## src/rtl/inst_seq.sv

```systemverilog
// Attention-pass instruction sequencer: walks Q/K write, K load, execute, drain, ofifo read, handshake and divide phases.
// Latency: every output is registered, so outputs trail the state/counter they decode by one cycle; done arrives 80 cycles after start at defaults.
// Backpressure: none beyond hsk_comp, which stalls in HSK up to hsk_tmo cycles; INST_SEQ_CLKGATE_EN selects decoded clock enables instead of constant 1.
module inst_seq #(
    parameter int total_cycle = 8,
    parameter int col         = 8,
    parameter int drain       = 8,
    parameter int hsk_tmo     = 64
) (
    input  logic        clk,
    input  logic        reset_n,
    input  logic        start,
    input  logic        hsk_comp,
    output logic [16:0] inst,
    output logic        div,
    output logic        qmem_clk_en,
    output logic        kmem_clk_en,
    output logic        mac_array_clk_en,
    output logic        sfp_row_clk_en,
    output logic        busy,
    output logic        done,
    output logic        err
);

    localparam int MAXA = (2 * total_cycle > hsk_tmo) ? 2 * total_cycle : hsk_tmo;
    localparam int MAXB = (MAXA > 10) ? MAXA : 10;
    localparam int MAXC = (MAXB > col + 1) ? MAXB : col + 1;
    localparam int MAXD = (MAXC > drain) ? MAXC : drain;
    localparam int MAXE = (MAXD > total_cycle + 2) ? MAXD : total_cycle + 2;
    // At least 5 bits so qkmem_add and pmem_add can always be sliced from the counter.
    localparam int CW   = ($clog2(MAXE + 1) > 5) ? $clog2(MAXE + 1) : 5;

    typedef enum logic [3:0] {
        IDLE, QWR, KWR, LOAD, LEND, GAP, EXEC, DRAIN, OFIFO, HSK, DIV, DONE
    } state_t;

    typedef struct packed {
        logic       ofifo_rd;
        logic [3:0] qkmem_add;
        logic [3:0] pmem_add;
        logic       execute;
        logic       load;
        logic       qmem_rd;
        logic       qmem_wr;
        logic       kmem_rd;
        logic       kmem_wr;
        logic       pmem_rd;
        logic       pmem_wr;
    } inst_t;

    state_t        state, state_d;
    logic [CW-1:0] cnt;
    logic          err_r;
    logic          tmo;
    inst_t         inst_d;
    logic          div_d;
    logic [3:0]    ce_d;

    always_ff @(posedge clk) begin
        if (!reset_n) begin
            state <= IDLE;
            cnt   <= '0;
            err_r <= 1'b0;
        end else begin
            state <= state_d;
            cnt   <= (state_d != state || state == IDLE) ? '0 : cnt + CW'(1);
            if (state == IDLE && start)
                err_r <= 1'b0;
            else if (tmo)
                err_r <= 1'b1;
        end
    end

    always_comb begin
        state_d = state;
        tmo     = 1'b0;
        unique case (state)
            IDLE:  if (start) state_d = QWR;
            QWR:   if (cnt == CW'(total_cycle - 1)) state_d = KWR;
            KWR:   if (cnt == CW'(col - 1)) state_d = LOAD;
            LOAD:  if (cnt == CW'(col)) state_d = LEND;
            LEND:  state_d = GAP;
            GAP:   if (cnt == CW'(9)) state_d = EXEC;
            EXEC:  if (cnt == CW'(total_cycle + 1)) state_d = DRAIN;
            DRAIN: if (cnt == CW'(drain - 1)) state_d = OFIFO;
            OFIFO: if (cnt == CW'(total_cycle - 1)) state_d = HSK;
            HSK: begin
                if (hsk_comp) begin
                    state_d = DIV;
                end else if (cnt == CW'(hsk_tmo - 1)) begin
                    state_d = DONE;
                    tmo     = 1'b1;
                end
            end
            DIV:   if (cnt == CW'(2 * total_cycle - 1)) state_d = DONE;
            DONE:  state_d = IDLE;
            default: state_d = IDLE;
        endcase
    end

    always_comb begin
        inst_d = '0;
        div_d  = 1'b0;
        unique case (state)
            QWR: begin
                inst_d.qmem_wr   = 1'b1;
                inst_d.qkmem_add = cnt[3:0];
            end
            KWR: begin
                inst_d.kmem_wr   = 1'b1;
                inst_d.qkmem_add = cnt[3:0];
            end
            // The first LOAD cycle only primes the array; K reads start one cycle later.
            LOAD: begin
                inst_d.load      = 1'b1;
                inst_d.kmem_rd   = (cnt != '0);
                inst_d.qkmem_add = (cnt == '0) ? 4'd0 : cnt[3:0] - 4'd1;
            end
            LEND: inst_d.load = 1'b1;
            EXEC: begin
                inst_d.execute   = 1'b1;
                inst_d.qmem_rd   = 1'b1;
                inst_d.qkmem_add = cnt[3:0];
            end
            OFIFO: inst_d.ofifo_rd = 1'b1;
            DIV: begin
                inst_d.pmem_wr  = 1'b1;
                inst_d.pmem_add = cnt[4:1];
                div_d           = ~cnt[0];
            end
            default: ;
        endcase
    end

`ifdef INST_SEQ_CLKGATE_EN
    always_comb begin
        ce_d[3] = (state == QWR) || (state == EXEC);
        ce_d[2] = state inside {KWR, LOAD, LEND};
        ce_d[1] = state inside {LOAD, LEND, GAP, EXEC, DRAIN};
        ce_d[0] = state inside {OFIFO, HSK, DIV};
    end
`else
    assign ce_d = 4'b1111;
`endif

    always_ff @(posedge clk) begin
        if (!reset_n) begin
            inst             <= '0;
            div              <= 1'b0;
            qmem_clk_en      <= 1'b0;
            kmem_clk_en      <= 1'b0;
            mac_array_clk_en <= 1'b0;
            sfp_row_clk_en   <= 1'b0;
            busy             <= 1'b0;
            done             <= 1'b0;
            err              <= 1'b0;
        end else begin
            inst             <= inst_d;
            div              <= div_d;
            qmem_clk_en      <= ce_d[3];
            kmem_clk_en      <= ce_d[2];
            mac_array_clk_en <= ce_d[1];
            sfp_row_clk_en   <= ce_d[0];
            busy             <= (state != IDLE);
            done             <= (state == DONE);
            err              <= err_r;
        end
    end

endmodule
```

## config.mk

```make
export PLATFORM = asap7
export DESIGN_NAME = inst_seq
export DESIGN_NICKNAME = d
export VERILOG_FILES = /design/src/rtl/inst_seq.sv
export SDC_FILE = /design/constraint.sdc
export NUM_CORES = 1
export LEC_CHECK = 0
export BUFFER_PORTS_ARGS = -buffer_cell BUFx2_ASAP7_75t_R
export CORE_ASPECT_RATIO = 0.7
export CORE_MARGIN = 1
export CORE_UTILIZATION = 51
export CORNER = BC
export DETAILED_ROUTE_END_ITERATION = 8
export GPL_TIMING_DRIVEN = 1
export PLACE_DENSITY = 0.8
export SYNTH_ARGS = -nofsm -noshare
export SYNTH_HDL_FRONTEND = slang
export SYNTH_SLANG_ARGS = --single-unit
export TNS_END_PERCENT = 50
```

## constraint.sdc

```tcl
# times in ps, capacitances in fF
create_clock -name clk -period 220 [get_ports clk]
set_clock_uncertainty 20 [all_clocks]
set_input_delay 33 -clock clk [delete_from_list [all_inputs] [get_ports clk]]
set_output_delay 33 -clock clk [all_outputs]
set_load 1 [all_outputs]
```

## asap7_excerpts/config.mk

```make
# From asap7/config.mk (excerpt)
# The design's config.mk overrides what is set with ?=.
export DONT_USE_CELLS          = *x1p*_ASAP7* *xp*_ASAP7*
export DONT_USE_CELLS          += SDF* ICG*
export PLACE_DENSITY ?= 0.60
export MIN_ROUTING_LAYER       ?= M2
export MIN_CLK_ROUTING_LAYER   ?= M4
export MAX_ROUTING_LAYER       ?= M7
```

## asap7_excerpts/tech.lef

```lef
# From asap7/lef/asap7_tech_1x_201209.lef (excerpt)
LAYER M1
  TYPE ROUTING ;
  DIRECTION VERTICAL ;
  PITCH 0.036 ;
  WIDTH 0.018 ;
END M1
LAYER M2
  TYPE ROUTING ;
  DIRECTION HORIZONTAL ;
  WIDTH 0.018 ;
  PITCH 0.045 0.036 ;
END M2
LAYER M3
  TYPE ROUTING ;
  DIRECTION VERTICAL ;
  PITCH 0.036 ;
  WIDTH 0.018 ;
END M3
LAYER M4
  TYPE ROUTING ;
  DIRECTION HORIZONTAL ;
  PITCH 0.048 ;
  WIDTH 0.024 ;
END M4
LAYER M5
  TYPE ROUTING ;
  DIRECTION VERTICAL ;
  PITCH 0.048 ;
  WIDTH 0.024 ;
END M5
LAYER M6
  TYPE ROUTING ;
  DIRECTION HORIZONTAL ;
  PITCH 0.064 ;
  WIDTH 0.032 ;
END M6
LAYER M7
  TYPE ROUTING ;
  DIRECTION VERTICAL ;
  PITCH 0.064 ;
  WIDTH 0.032 ;
  TYPE ROUTING ;
  DIRECTION VERTICAL ;
END M7
# From asap7/lef/asap7sc7p5t_28_R_1x_220121a.lef (excerpt)
SITE asap7sc7p5t
  CLASS CORE ;
  SIZE 0.054 BY 0.270 ;
END asap7sc7p5t
```

## asap7_excerpts/setRC.tcl

```tcl
# From asap7/setRC.tcl (excerpt)
# kohm/um and fF/um, for estimates until the routed wires are extracted.
set_layer_rc -layer M2 -resistance 4.62311E-02 -capacitance 1.84542E-01
set_layer_rc -layer M3 -resistance 3.63251E-02 -capacitance 1.53955E-01
set_layer_rc -layer M4 -resistance 2.03083E-02 -capacitance 1.89434E-01
set_layer_rc -layer M5 -resistance 1.93005E-02 -capacitance 1.71593E-01
set_layer_rc -layer M6 -resistance 1.18619E-02 -capacitance 1.76146E-01
set_layer_rc -layer M7 -resistance 1.25311E-02 -capacitance 1.47030E-01
set_wire_rc -signal -resistance 3.23151E-02 -capacitance 1.73323E-01
set_wire_rc -clock -resistance 5.13971E-02 -capacitance 1.44549E-01
```

## asap7_excerpts/cells.lib

```liberty
/* Parts of the Liberty data used for synthesis and timing (excerpt, values as in the source). It
   holds, for a selection of cell families, the type with the most instances after synthesis of the
   first run. It also covers part of the worst setup path after layout of the first run. Some of
   that path's arcs have their delay table, in full. Units and nominal conditions, the same in each
   file, are given once. Everything else is left out. */
/* asap7/lib/NLDM/asap7sc7p5t_INVBUF_RVT_FF_nldm_220122.lib.gz */
library (asap7sc7p5t_INVBUF_RVT_FF_nldm_211120) {
  delay_model : table_lookup;
  capacitive_load_unit (1,ff);
  leakage_power_unit : "1pW";
  time_unit : "1ps";
  voltage_unit : "1V";
  input_threshold_pct_fall : 50;
  input_threshold_pct_rise : 50;
  nom_temperature : 0;
  nom_voltage : 0.77;
  output_threshold_pct_fall : 50;
  output_threshold_pct_rise : 50;
  slew_lower_threshold_pct_fall : 10;
  slew_lower_threshold_pct_rise : 10;
  slew_upper_threshold_pct_fall : 90;
  slew_upper_threshold_pct_rise : 90;
  operating_conditions (PVT_0P77V_0C) {
    process : 1;
    temperature : 0;
    voltage : 0.77;
  }
  cell (INVx1_ASAP7_75t_R) {
    area : 0.04374;
    leakage_power () {
      value : 32.6162;
    }
    pin (Y) {
      direction : output;
      function : "!A";
    }
    pin (A) {
      direction : input;
      capacitance : 0.683716;
    }
  }
}
/* asap7/lib/NLDM/asap7sc7p5t_OA_RVT_FF_nldm_211120.lib.gz */
library (asap7sc7p5t_OA_RVT_FF_nldm_211120) {
  lu_table_template (delay_template_7x7_x1) {
    variable_1 : input_net_transition;
    variable_2 : total_output_net_capacitance;
  }
  cell (OA211x2_ASAP7_75t_R) {
    area : 0.11664;
    pin (Y) {
      direction : output;
      function : "(A1 * B * C) + (A2 * B * C)";
      timing () {
        related_pin : "A1";
        timing_sense : positive_unate;
        timing_type : combinational;
        cell_fall (delay_template_7x7_x1) {
          index_1 ("5, 10, 20, 40, 80, 160, 320");
          index_2 ("1.44, 2.88, 5.76, 11.52, 23.04, 46.08, 92.16");
          values ( \
            "22.3442, 25.1284, 29.6738, 37.3822, 51.3795, 78.402, 132.084", \
            "23.382, 26.1797, 30.7215, 38.4405, 52.4282, 79.4527, 133.122", \
            "25.5373, 28.3181, 32.8476, 40.5566, 54.5544, 81.5686, 135.231", \
            "29.6306, 32.4652, 37.0322, 44.7566, 58.7274, 85.7134, 139.375", \
            "35.9326, 38.8888, 43.6299, 51.5342, 65.6721, 92.6947, 146.304", \
            "45.5305, 48.688, 53.6975, 61.8847, 76.2066, 103.418, 157.27", \
            "60.4809, 63.9684, 69.401, 77.8479, 92.7163, 119.754, 173.453" \
          );
        }
      }
    }
    pin (A1) {
      direction : input;
      capacitance : 0.541166;
    }
    pin (A2) {
      direction : input;
      capacitance : 0.570419;
    }
    pin (B) {
      direction : input;
      capacitance : 0.437017;
    }
    pin (C) {
      direction : input;
      capacitance : 0.447261;
    }
  }
}
/* asap7/lib/NLDM/asap7sc7p5t_SIMPLE_RVT_FF_nldm_211120.lib.gz */
library (asap7sc7p5t_SIMPLE_RVT_FF_nldm_250407) {
  lu_table_template (delay_template_7x7) {
    variable_1 : input_net_transition;
    variable_2 : total_output_net_capacitance;
  }
  cell (AND4x1_ASAP7_75t_R) {
    area : 0.10206;
    cell_leakage_power : 60.849;
    leakage_power () {
      value : 60.849;
    }
    pin (Y) {
      direction : output;
      function : "(A * B * C * D)";
    }
    pin (A) {
      direction : input;
      capacitance : 0.65759;
    }
    pin (B) {
      direction : input;
      capacitance : 0.613859;
    }
    pin (C) {
      direction : input;
      capacitance : 0.612111;
    }
    pin (D) {
      direction : input;
      capacitance : 0.630056;
    }
  }
  cell (AND4x2_ASAP7_75t_R) {
    area : 0.11664;
    pin (Y) {
      direction : output;
      function : "(A * B * C * D)";
      timing () {
        related_pin : "C";
        timing_sense : positive_unate;
        timing_type : combinational;
        cell_rise (delay_template_7x7) {
          index_1 ("5, 10, 20, 40, 80, 160, 320");
          index_2 ("1.44, 2.88, 5.76, 11.52, 23.04, 46.08, 92.16");
          values ( \
            "25.9816, 29.2532, 34.5815, 43.5585, 59.6119, 90.3532, 151.238", \
            "26.7633, 30.035, 35.3594, 44.3391, 60.3978, 91.1346, 151.998", \
            "28.2123, 31.4812, 36.802, 45.783, 61.8433, 92.5866, 153.455", \
            "30.7819, 34.1187, 39.4937, 48.5091, 64.6129, 95.3696, 156.24", \
            "34.9204, 38.3055, 43.7249, 52.9051, 69.1761, 100.047, 160.919", \
            "41.2708, 44.787, 50.3954, 59.6683, 76.0056, 107.025, 168.1", \
            "50.6486, 54.4838, 60.4592, 70.0532, 86.6389, 117.699, 178.812" \
          );
        }
      }
    }
    pin (A) {
      direction : input;
      capacitance : 0.656848;
    }
    pin (B) {
      direction : input;
      capacitance : 0.613642;
    }
    pin (C) {
      direction : input;
      capacitance : 0.611367;
    }
    pin (D) {
      direction : input;
      capacitance : 0.629098;
    }
  }
}
/* asap7/lib/NLDM/asap7sc7p5t_SEQ_RVT_FF_nldm_220123.lib */
library (asap7sc7p5t_SEQ_RVT_FF_nldm_220123) {
  cell (DFFHQNx1_ASAP7_75t_R) {
    area : 0.2916;
    leakage_power () {
      value : 150.698;
    }
    pin (QN) {
      direction : output;
      function : "IQN";
    }
    pin (CLK) {
      direction : input;
      capacitance : 0.52201;
    }
    pin (D) {
      direction : input;
      capacitance : 0.62135;
    }
    ff (IQN,IQNN) {
      clocked_on : "CLK";
      next_state : "!D";
    }
  }
}
```

; ---- Cells and area after synthesis of the first run, for the excerpt's cell types
[synth_cell_usage]
columns = cell_type, count, area_um2
row1 = DFFHQNx1, 32, 9.331
row2 = INVx1, 29, 1.268
row3 = AND4x1, 11, 1.123
row4 = OA211x2, 7, 0.816
row5 = AND4x2, 4, 0.467
row6 = types not in the excerpt (34), 107, 11.372
row7 = total, 190, 24.378

; ---- Cell delays on the worst setup path of the routed design of the first run
; With extracted wires. A load is pins plus wire; the timer also models wire resistance, so a delay can differ from the table's value at that load.
[layout_path_start]
kind = reg2reg
launch_clock_arrival_ps = 36.7
[layout_path_arcs]
columns = cell_type, pins, edge_in_out, wire_delay_in_ps, input_transition_ps, output_load_fF, arc_delay_ps, t_out_ps
row1 = DFFHQNx2, CLK->QN, rise->fall, 0.0, 22.6, 6.90, 56.6, 93.3
row2 = BUFx6f, A->Y, fall->fall, 1.2, 33.4, 5.36, 20.6, 115.1
row3 = AND4x1, B->Y, fall->fall, 0.4, 9.3, 0.82, 12.7, 128.1
row4 = OA211x2, A1->Y, fall->fall, 0.1, 7.4, 2.17, 24.2, 152.4
row5 = OR4x1, B->Y, fall->fall, 0.2, 13.2, 2.17, 30.5, 183.1
row6 = AOI22x1, A2->Y, fall->rise, 0.2, 17.8, 5.63, 24.6, 207.9
row7 = AND4x2, C->Y, rise->rise, 1.0, 41.0, 0.67, 29.1, 238.0
[layout_path_end]
arrival_ps = 238.1
required_ps = 230.3
path_slack_ps = -7.8

==> impl_metrics.yaml, run 1 <==
run_status:
  status: "finished with violations"
  violations: "setup timing"
floorplan:
  die_h_um: 7.78
  start_util_pct: 52.4
  fp-row-count: 21
  die_area_um2: 79.9
  io_pins: 29
  die_w_um: 10.3
  coreArea_um2: 46.5
synthesis:
  synth-warning-count: 1
  syn-cell-area_um2: 24.4
  synth.avg_cell_area_um2: 0.128
  synthCells: 190
  ys_types: 39
  synth_fp_nets: 194
  ys_ff_latch: 32
  ys_seq_area_share_pct: 38.3
setup_path:
  cp.arrival_ps: 238
  cp-end-kind: "flip-flop"
  start_kind: "flip-flop"
  cp_slowest_cell: "DFFHQNx2"
  cpLargestDelayFamily: "simple AND/OR/NAND/NOR gates"
  cpPeakStageDelay_ps: 57
  cp-startpoint: "state[0]"
  path_buf_inv: 1
  cp_max_fo: 8
  crit_type: "reg -> reg"
  timing.rr.end: "cnt[4]"
  required_ps: 230
  cp.depth: 6
  cp_cell_sequence: "BUFx6f -> AND4x1 -> OA211x2 -> OR4x1 -> AOI22x1 -> AND4x2"
  r2r-start: "state[0]"
  rr_worst_depth: 6
  timing.critical_path.to: "cnt[4]"
  r2r_slack_ps: -8
clock_tree:
  clkTransAtPathRegs_ps: 23
  cts-root-buf: "BUFx2"
  clock_path_buffers: 2
  cts_tree: "done"
  cts_buffers: 5
  clock_sinks: 32
  cts_max_level: 2
  clk_latency_ps: 37
cells_and_area:
  fin_nets: 251
  final_area_um2: 30.7
  layout-drive-gt1-share_pct: 52.8
  syn_to_final_growth_pct: 25.8
  fin_util_pct: 65.9
  n_antenna_cell: 0
placement:
  dp_hpwl_um: 334
  placed_cell_area_um2: 29.2
  port_buffers: 27
  place.gp.congestion: 0.520
timing:
  hold_viol: 0
  worst_pin_slew_ps: 49.0
  fmax_mhz: 4390
  rsz0062_at_grt: "yes"
  finalCriticalPeriod_ps: 228
  slew_headroom_pct: 84.7
  tns_ps: -34.6
  fin_crit_sh_pct: 104
  layout_setup_ws_ps: -7.80
  drv_slew: 0
  setup_viol: 6
routing:
  viasPerCell: 6.04
  vias: 1752
  first_iter_violations: 34
  drt_wl_total_um: 434
  ant_nets: 0
  route.detailed.wl_per_inst_um: 1.50
  drc_errors: 0
  first_pass_iters: 3
pwr:
  p_sw_mw: 0.102
  pwr-share-clk_pct: 41.0
  internal_power_mw: 0.350
  p_sw_share_pct: 22.5
  leakage_nw: 22.2
  vdd.ir_drop.worst_mv: 7.31
  cellPowerDensity_mw_per_mm2: 14700
  combinationalPowerShare_pct: 9.7
  pwr-share-seq_pct: 49.3
global_route:
  grt_pass1_wl_um: 748
  grt_max_degree: 15
  first_global_vias: 1649
  grt-ovfl-total: 0
  grt_use_total_pct: 7.23
min_path:
  hold_path.class: "in -> reg"
flow_run:
  maxCapViolCount: 0
[per-stage QoR]
step,power [mW],cells,hold WS [ps],setup WS (ps)
final,0.451,290,6.39,-7.80
after global routing,0.461,290,5.68,-11.6
after CTS,0.453,290,5.62,-6.34
after detailed placement,0.273,276,19.2,-15.6
after global placement,0.272,276,18.5,-10.5
after floorplan,0.262,190,3.80,-2.82
[worst min-delay path: cells and delay by family]
family	cells	cell delay (ps)
buffers and inverters	3	42
[worst min-delay path by stage]
stage                     end     from  cells after the start  slack [ps]
2_1_floorplan  sfp_row_clk_en  reset_n                      0           4
3_3_place_gp              err    err_r                      1          18
3_5_place_dp              err    err_r                      1          19
4_1_cts        sfp_row_clk_en  reset_n                      3           6
5_1_grt        sfp_row_clk_en  reset_n                      3           6
6_report       sfp_row_clk_en  reset_n                      3           6
[cells in the final DEF (no fill, tap or decap), types with 7 or more instances in the layout]
cell type / count
BUFx2: 37
BUFx3: 33
INVx1: 28
DFFHQNx1: 26
AND4x1: 11
NOR2x1: 9
AND2x2: 8
AO21x1: 8
OA21x2: 8
OA211x2: 7
AND3x1: 7
[sequential cells by signal, indices dropped and copies added (netlist names)]
register	count
err_r	1
cnt	7
err	1
div	1
inst	15
state	4
done	1
busy	1
sfp_row_clk_en	1
[layout make-up]
type | count | area (µm²)
multi-input combinational | 107 | 11.9
inverter | 33 | 1.53
tie | 1 | 0.0437
fill | 256 | 15.9
tap | 42 | 1.22
sequential | 32 | 9.42
clock buffer | 8 | 0.991
timing repair buffer | 67 | 5.58
[cells in the mapped netlist]
| cell | number | area [µm²] |
|---|---|---|
| NOR2x2 | 2 | 0.292 |
| XOR2x2 | 2 | 0.321 |
| XNOR2x2 | 2 | 0.321 |
| AOI21x1 | 1 | 0.117 |
| INVx3 | 1 | 0.0729 |
| AOI22x1 | 1 | 0.146 |
| NOR3x2 | 1 | 0.292 |
| NAND3x1 | 1 | 0.160 |
| INVx1 | 29 | 1.27 |
| INVx2 | 3 | 0.175 |
| BUFx2 | 10 | 0.729 |
| AND4x2 | 4 | 0.467 |
| BUFx6f | 3 | 0.437 |
| AOI211x1 | 1 | 0.175 |
| AND4x1 | 11 | 1.12 |
| AO21x1 | 8 | 0.700 |
| AND5x2 | 1 | 0.292 |
| OR3x1 | 3 | 0.262 |
| OA211x2 | 7 | 0.816 |
| BUFx4f | 3 | 0.350 |
| OR4x1 | 3 | 0.306 |
| AO32x1 | 3 | 0.350 |
| BUFx3 | 1 | 0.0875 |
| AOI221x1 | 2 | 0.408 |
| AND5x1 | 1 | 0.117 |
| OR2x2 | 3 | 0.262 |
| AND2x2 | 8 | 0.700 |
| AND3x4 | 1 | 0.204 |
| NOR3x1 | 2 | 0.321 |
| DFFHQNx1 | 32 | 9.33 |
| OR5x1 | 1 | 0.117 |
| NOR2x1 | 9 | 0.787 |
| OA21x2 | 8 | 0.816 |
| AND3x2 | 5 | 0.510 |
| AND3x1 | 7 | 0.612 |
| NAND2x1 | 6 | 0.525 |
| TIELOx1 | 1 | 0.0437 |
| OR5x2 | 1 | 0.131 |
| OAI21x1 | 2 | 0.233 |
[power by group through the flow]
stage                     Sequential, mW  Clock (mW)  Combinational [mW]
after global routing               0.223       0.193              0.0451
after CTS                          0.222       0.187              0.0434
after detailed placement           0.232           0              0.0410
final                              0.223       0.185              0.0436
after global placement             0.232           0              0.0408
after floorplan                    0.231           0              0.0311
[repair_timing]
item | in CTS | in global routing
setup buffers | 2 | 0
hold endpoints to repair | 3 | 0
hold buffers | 4 | 0
gates resized for setup | 2 | 2
setup endpoints to repair | 7 | 7
pin swaps | 0 | 2
[metal layers]
layer | GRT usage [%] | vias up | routed length [µm]
M7 | 0 | - | 0
M6 | 0 | 0 | 0
M5 | 2.04 | 0 | 10
M4 | 3.26 | 13 | 45
M3 | 13.0 | 97 | 183
M2 | 17.1 | 892 | 195
M1 | - | 750 | -
[cell families after synthesis]
kind of cell / count (synthesis) / share of synthesized area (%)
simple gates: 70 / 30.7
buf+inv: 50 / 12.8
compound gates: 33 / 15.4
flops: 32 / 38.3
xor+xnor: 4 / 2.63
other cells: 1 / 0.179
Note: power is estimated with default switching activity, not from simulation.
==> inputs of run 2 (changes only) <==
--- a/config.mk
+++ b/config.mk
@@ -8,11 +8,12 @@
 export BUFFER_PORTS_ARGS = -buffer_cell BUFx2_ASAP7_75t_R
 export CORE_ASPECT_RATIO = 0.7
 export CORE_MARGIN = 1
-export CORE_UTILIZATION = 51
+export CORE_UTILIZATION = 57
 export CORNER = BC
 export DETAILED_ROUTE_END_ITERATION = 8
 export GPL_TIMING_DRIVEN = 1
-export PLACE_DENSITY = 0.8
+export PLACE_DENSITY = 0.84
+export SETUP_SLACK_MARGIN = 2.0
 export SYNTH_ARGS = -nofsm -noshare
 export SYNTH_HDL_FRONTEND = slang
 export SYNTH_SLANG_ARGS = --single-unit
==> constraint.sdc (replaced) <==
# times in ps, capacitances in fF
create_clock -name clk -period 210 [get_ports clk]
set_clock_uncertainty 20 [all_clocks]
set_input_delay 31.5 -clock clk [delete_from_list [all_inputs] [get_ports clk]]
set_output_delay 31.5 -clock clk [all_outputs]
set_load 1 [all_outputs]
==> run 2 against run 1 <==
  * The flow still finishes with violations (setup timing)
  * Core utilization increased by 13 points
  * Sequential power increased by 4%
  * Combinational power increased by 13%
  * Sequential cell count unchanged
  * Setup slack got worse by 11 ps
  * Maximum frequency decreased by 0.62%
  * Worst hold slack got worse by 1.9 ps
  * Global-route usage increased by 1.3 points
  * Non-clock buffer count increased by 6
  * Design area increased by 2.0%
  * Final cell count increased by 0.69%
  * Critical path type unchanged
  * Largest power group unchanged
==> impl_metrics.yaml, run 2 (synthesized netlist as in run 1, its figures left out) <==
run_status:
  status: "finished with violations"
  violations: "setup timing"
clock_tree:
  clkTransAtPathRegs_ps: 24
  cts_tree: "done"
  clk_latency_ps: 38
  clock_sinks: 32
  clock_path_buffers: 2
  cts_max_level: 2
  cts_buffers: 5
  cts-root-buf: "BUFx2"
floorplan:
  die_w_um: 9.82
  io_pins: 29
  die_area_um2: 73.3
  start_util_pct: 61.1
  fp-row-count: 19
  die_h_um: 7.47
  coreArea_um2: 39.9
pwr:
  leakage_nw: 23.3
  pwr-share-clk_pct: 41.0
  combinationalPowerShare_pct: 10.3
  internal_power_mw: 0.368
  p_sw_mw: 0.109
  p_sw_share_pct: 22.8
  pwr-share-seq_pct: 48.7
  cellPowerDensity_mw_per_mm2: 15200
  vdd.ir_drop.worst_mv: 4.99
timing:
  rsz0062_at_grt: "yes"
  drv_slew: 0
  layout_setup_ws_ps: -19.2
  fin_crit_sh_pct: 109
  finalCriticalPeriod_ps: 229
  slew_headroom_pct: 84.5
  hold_viol: 0
  worst_pin_slew_ps: 49.5
  fmax_mhz: 4360
  setup_viol: 8
  tns_ps: -116
cells_and_area:
  seqCellArea_um2: 9.40
  multi_input_area_um2: 11.9
  fillers: 185
  final_common_cell: "BUFx2"
  top_register: "inst"
  syn_to_final_growth_pct: 28.4
  final_cell_mix: "BUFx2, BUFx3, INVx1, DFFHQNx1, AND4x1"
  final_area_um2: 31.3
  top_regs: "inst (15), cnt (7), state (4)"
  n_antenna_cell: 0
  layout-drive-gt1-share_pct: 53.5
  fin_nets: 257
  largest_reg_flops: 15
routing:
  ant_nets: 0
  drc_errors: 0
  routed.top_layer: "M5"
  wl_m3_um: 245
  drt_wl_total_um: 495
  viasPerCell: 6.58
  wl_m4_um: 56
  vias: 1922
  first_pass_iters: 4
  first_iter_violations: 45
  route.detailed.wl_per_inst_um: 1.70
  m2_length_um: 179
global_route:
  grt-ovfl-total: 0
  grt_max_degree: 15
  grt_use_total_pct: 8.54
  first_global_vias: 1791
  grt_pass1_wl_um: 811
setup_path:
  cp_cell_sequence: "BUFx6f -> XOR2x2 -> AND4x1 -> OA211x2 -> OR4x1 -> AOI22x1 -> AND4x2"
  start_kind: "flip-flop"
  cpPeakStageDelay_ps: 41
  cp_slowest_cell: "DFFHQNx1"
  crit_type: "reg -> reg"
  required_ps: 221
  cp.arrival_ps: 240
  cp-end-kind: "flip-flop"
  cp_max_fo: 7
placement:
  port_buffers: 27
  place.gp.congestion: 0.532
  placed_cell_area_um2: 29.7
  dp_hpwl_um: 372
min_path:
  hold_path.class: "in -> reg"
flow_run:
  maxCapViolCount: 0
[run 2: cell types whose count changed in the layout (fill, tap and decap cells not counted), sizes merged]
cell  delta
BUF      +6
[run 2: routing by layer]
layer / global-route usage, % / up-vias
M1: - / 763
M2: 17.9 / 992
M3: 17.8 / 148
M4: 3.23 / 19
M5: 2.53 / 0
M6: 0 / 0
M7: 0 / -
[run 2: final timing paths]
check,from,to,slack (ps),cells past startpoint
setup / recovery,state[3],cnt[3],-19,7
hold / removal,reset_n,sfp_row_clk_en,5,3
setup reg to reg,state[3],cnt[3],-19,7
hold reg to reg,err_r,err,19,1
[run 2: what timing repair did]
| item | in CTS | in global routing |
|---|---|---|
| setup buffers | 2 | 0 |
| setup endpoints to repair | 9 | 11 |
| hold endpoints to repair | 3 | 0 |
| hold buffers | 4 | 0 |
| pin swaps | 8 | 3 |
| gates resized for setup | 4 | 3 |
[run 2: power by group through the flow]
stage                     Sequential (mW)  Clock, mW  Combinational (mW)
final                               0.232      0.195              0.0493
after global placement              0.242          0              0.0460
after CTS                           0.232      0.195              0.0489
after floorplan                     0.242          0              0.0325
after detailed placement            0.242          0              0.0469
after global routing                0.233      0.202              0.0510
[run 2: area by class of cell]
cell class / count / area share (%)
Clock buffer: 8 / 3.17
Inverter: 33 / 4.84
Multi-Input combinational cell: 107 / 38.0
Sequential cell: 32 / 30.0
Tap cell: 38 / 3.54
Tie cell: 1 / 0.140
Timing Repair Buffer: 73 / 20.3
[run 2: per-stage QoR]
stage / hold WS [ps] / instances / power, mW / setup WS (ps) / util, %
finish: 4.50 / 292 / 0.477 / -19.2 / 78.5
CTS: 4.13 / 292 / 0.476 / -19.0 / 78.3
detailed placement: 19.0 / 278 / 0.289 / -25.3 / 74.4
global placement: 18.7 / 278 / 0.288 / -19.3 / 74.4
global route: 4.78 / 292 / 0.486 / -23.7 / 78.5
floorplan: 2.30 / 190 / 0.275 / -12.8 / -
[run 2: critical path: cells and delay by family (launching register included)]
kind	cells	cell delay [ps]
compound gates	2	49
flops	1	41
simple gates	3	73
buf+inv	1	16
xor+xnor	1	20
==> inputs of run 3 (changes only) <==
--- a/config.mk
+++ b/config.mk
@@ -12,6 +12,7 @@
 export CORNER = BC
 export DETAILED_ROUTE_END_ITERATION = 8
 export GPL_TIMING_DRIVEN = 1
+export HOLD_SLACK_MARGIN = 5.0
 export PLACE_DENSITY = 0.84
 export SETUP_SLACK_MARGIN = 2.0
 export SYNTH_ARGS = -nofsm -noshare
==> run 3 against run 2 <==
  * Sequential share of layout area is 0.070 points lower
  * Count of clock-buffer cells in the layout stayed put
  * Critical path type unchanged
  * Maximum frequency is 0.11% higher
  * Setup slack better by 0.26 ps
  * Via count is 0.31% higher
  * Sequential power hardly changed
  * Design area is 0.23% higher
  * Sequential cell count stayed put
  * Register-to-register slack hardly changed
  * First-iteration DRC count is 4.4% lower
  * Clock power hardly changed
  * The run still ends with setup timing unresolved
  * Die area stayed put
==> impl_metrics.yaml, run 3 (synthesized netlist as in run 1, its figures left out) <==
timing:
  layout_setup_ws_ps: -19.0
  setup_viol: 8
  drv_slew: 0
  finalCriticalPeriod_ps: 229
  fmax_mhz: 4370
  fin_crit_sh_pct: 109
  worst_pin_slew_ps: 49.3
  rsz0062_at_grt: "yes"
  hold_viol: 0
  slew_headroom_pct: 84.6
min_path:
  min_to: "err_r"
  min_from: "start"
  hold_path.class: "in -> reg"
  worstHoldPathCells: 4
global_route:
  grt_use_total_pct: 8.56
  grt_pass1_wl_um: 814
  grt_max_degree: 15
  grt-ovfl-total: 0
  first_global_vias: 1797
setup_path:
  r2r-start: "state[3]"
  r2r_slack_ps: -19
  path_buf_inv: 1
  cpPeakStageDelay_ps: 41
  rr_worst_depth: 7
  cp-startpoint: "state[3]"
  timing.rr.end: "cnt[3]"
  cp-end-kind: "flip-flop"
  crit_type: "reg -> reg"
  cp_cell_sequence: "BUFx6f -> XOR2x2 -> AND4x1 -> OA211x2 -> OR4x1 -> AOI22x1 -> AND4x2"
  cpLargestDelayFamily: "simple AND/OR/NAND/NOR gates"
  cp_max_fo: 7
  cp_slowest_cell: "DFFHQNx1"
  required_ps: 221
  start_kind: "flip-flop"
  cp.arrival_ps: 240
clock_tree:
  clock_sinks: 32
  clkTransAtPathRegs_ps: 23
  cts_tree: "done"
  clk_latency_ps: 38
  clock_path_buffers: 2
  cts-root-buf: "BUFx2"
  cts_max_level: 2
  cts_buffers: 5
placement:
  dp_hpwl_um: 372
  placed_cell_area_um2: 29.7
  port_buffers: 27
  place.gp.congestion: 0.532
  pre_cts_ws_ps: -25.3
pwr:
  cellPowerDensity_mw_per_mm2: 15200
  leakage_nw: 23.4
  power_mw: 0.477
  vdd.ir_drop.worst_mv: 4.99
cells_and_area:
  largest_reg_flops: 15
  final_area_um2: 31.4
  fin_util_pct: 78.7
  final_cell_mix: "BUFx2, BUFx3, INVx1, DFFHQNx1, AND4x1"
  top_regs: "inst (15), cnt (7), state (4)"
  n_antenna_cell: 0
  syn_to_final_growth_pct: 28.7
  layout-drive-gt1-share_pct: 53.7
  top_register: "inst"
  final_common_cell: "BUFx2"
  fin_nets: 258
  fillers: 187
floorplan:
  die_h_um: 7.47
  die_area_um2: 73.3
  die_w_um: 9.82
  fp-row-count: 19
  start_util_pct: 61.1
  io_pins: 29
  coreArea_um2: 39.9
routing:
  ant_nets: 0
  route.detailed.wl_per_inst_um: 1.68
  drt_wl_total_um: 491
  routed.top_layer: "M5"
  drc_errors: 0
  first_pass_iters: 4
  viasPerCell: 6.58
  vias: 1928
  first_iter_violations: 43
  wl_m4_um: 57
  m2_length_um: 177
  wl_m3_um: 243
flow_run:
  maxCapViolCount: 0
run_status:
  status: "finished with violations"
  violations: "setup timing"
run 3: changes by cell type in the layout (fill, tap and decap cells not counted):
cell / previous run / this run
BUFx2: 37 / 38
run 3: what timing repair did:
| item | CTS | global route |
|---|---|---|
| pin swaps | 8 | 3 |
| setup buffers | 2 | 0 |
| hold buffers | 5 | 0 |
| resized for setup | 4 | 3 |
| hold endpoints to repair | 9 | 0 |
| endpoints found under the setup margin | 9 | 11 |
run 3: power by group:
part           internal, mW  switching [mW]  leakage (nW)
clock                 0.112          0.0825         0.805
sequential            0.231         0.00159          5.48
combinational        0.0252          0.0245          17.1
run 3: final cells by class:
type / instances / area, µm² / share of cell area, %
Timing Repair Buffer: 74 / 6.42 / 20.4
Sequential cell: 32 / 9.40 / 30.0
Multi-Input combinational cell: 107 / 11.9 / 37.9
Clock buffer: 8 / 0.991 / 3.16
Tap cell: 38 / 1.11 / 3.53
Tie cell: 1 / 0.0437 / 0.139
Inverter: 33 / 1.52 / 4.83
run 3: per-stage QoR:
step           hold slack (ps)  setup TNS, ps  instances
6_report                  7.24           -115        293
5_1_grt                   7.08           -143        293
4_1_cts                   7.20           -112        293
3_5_place_dp              19.0           -160        278
3_3_place_gp              18.7           -121        278
2_1_floorplan             2.30          -68.1        190
run 3: per-layer routing:
layer / vias to the layer above / track usage, %
M3: 147 / 17.9
M5: 0 / 2.53
M6: 0 / 0
M7: - / 0
M4: 19 / 3.23
M2: 997 / 17.9
M1: 765 / -
run 3: how the worst max path moves through the flow:
stage,endpoint,slack [ps],cells after the start
after floorplan,cnt[4],-13,6
after global placement,cnt[5],-19,6
after detailed placement,cnt[5],-25,6
after CTS,cnt[3],-19,7
after global routing,cnt[5],-24,7
final,cnt[3],-19,7
run 3: worst reg2reg max path: stages (launching register included):
cell and delay (ps):
DFFHQNx1 41, BUFx6f 16, XOR2x2 21, AND4x1 14, OA211x2 25, OR4x1 31, AOI22x1 25, AND4x2 30
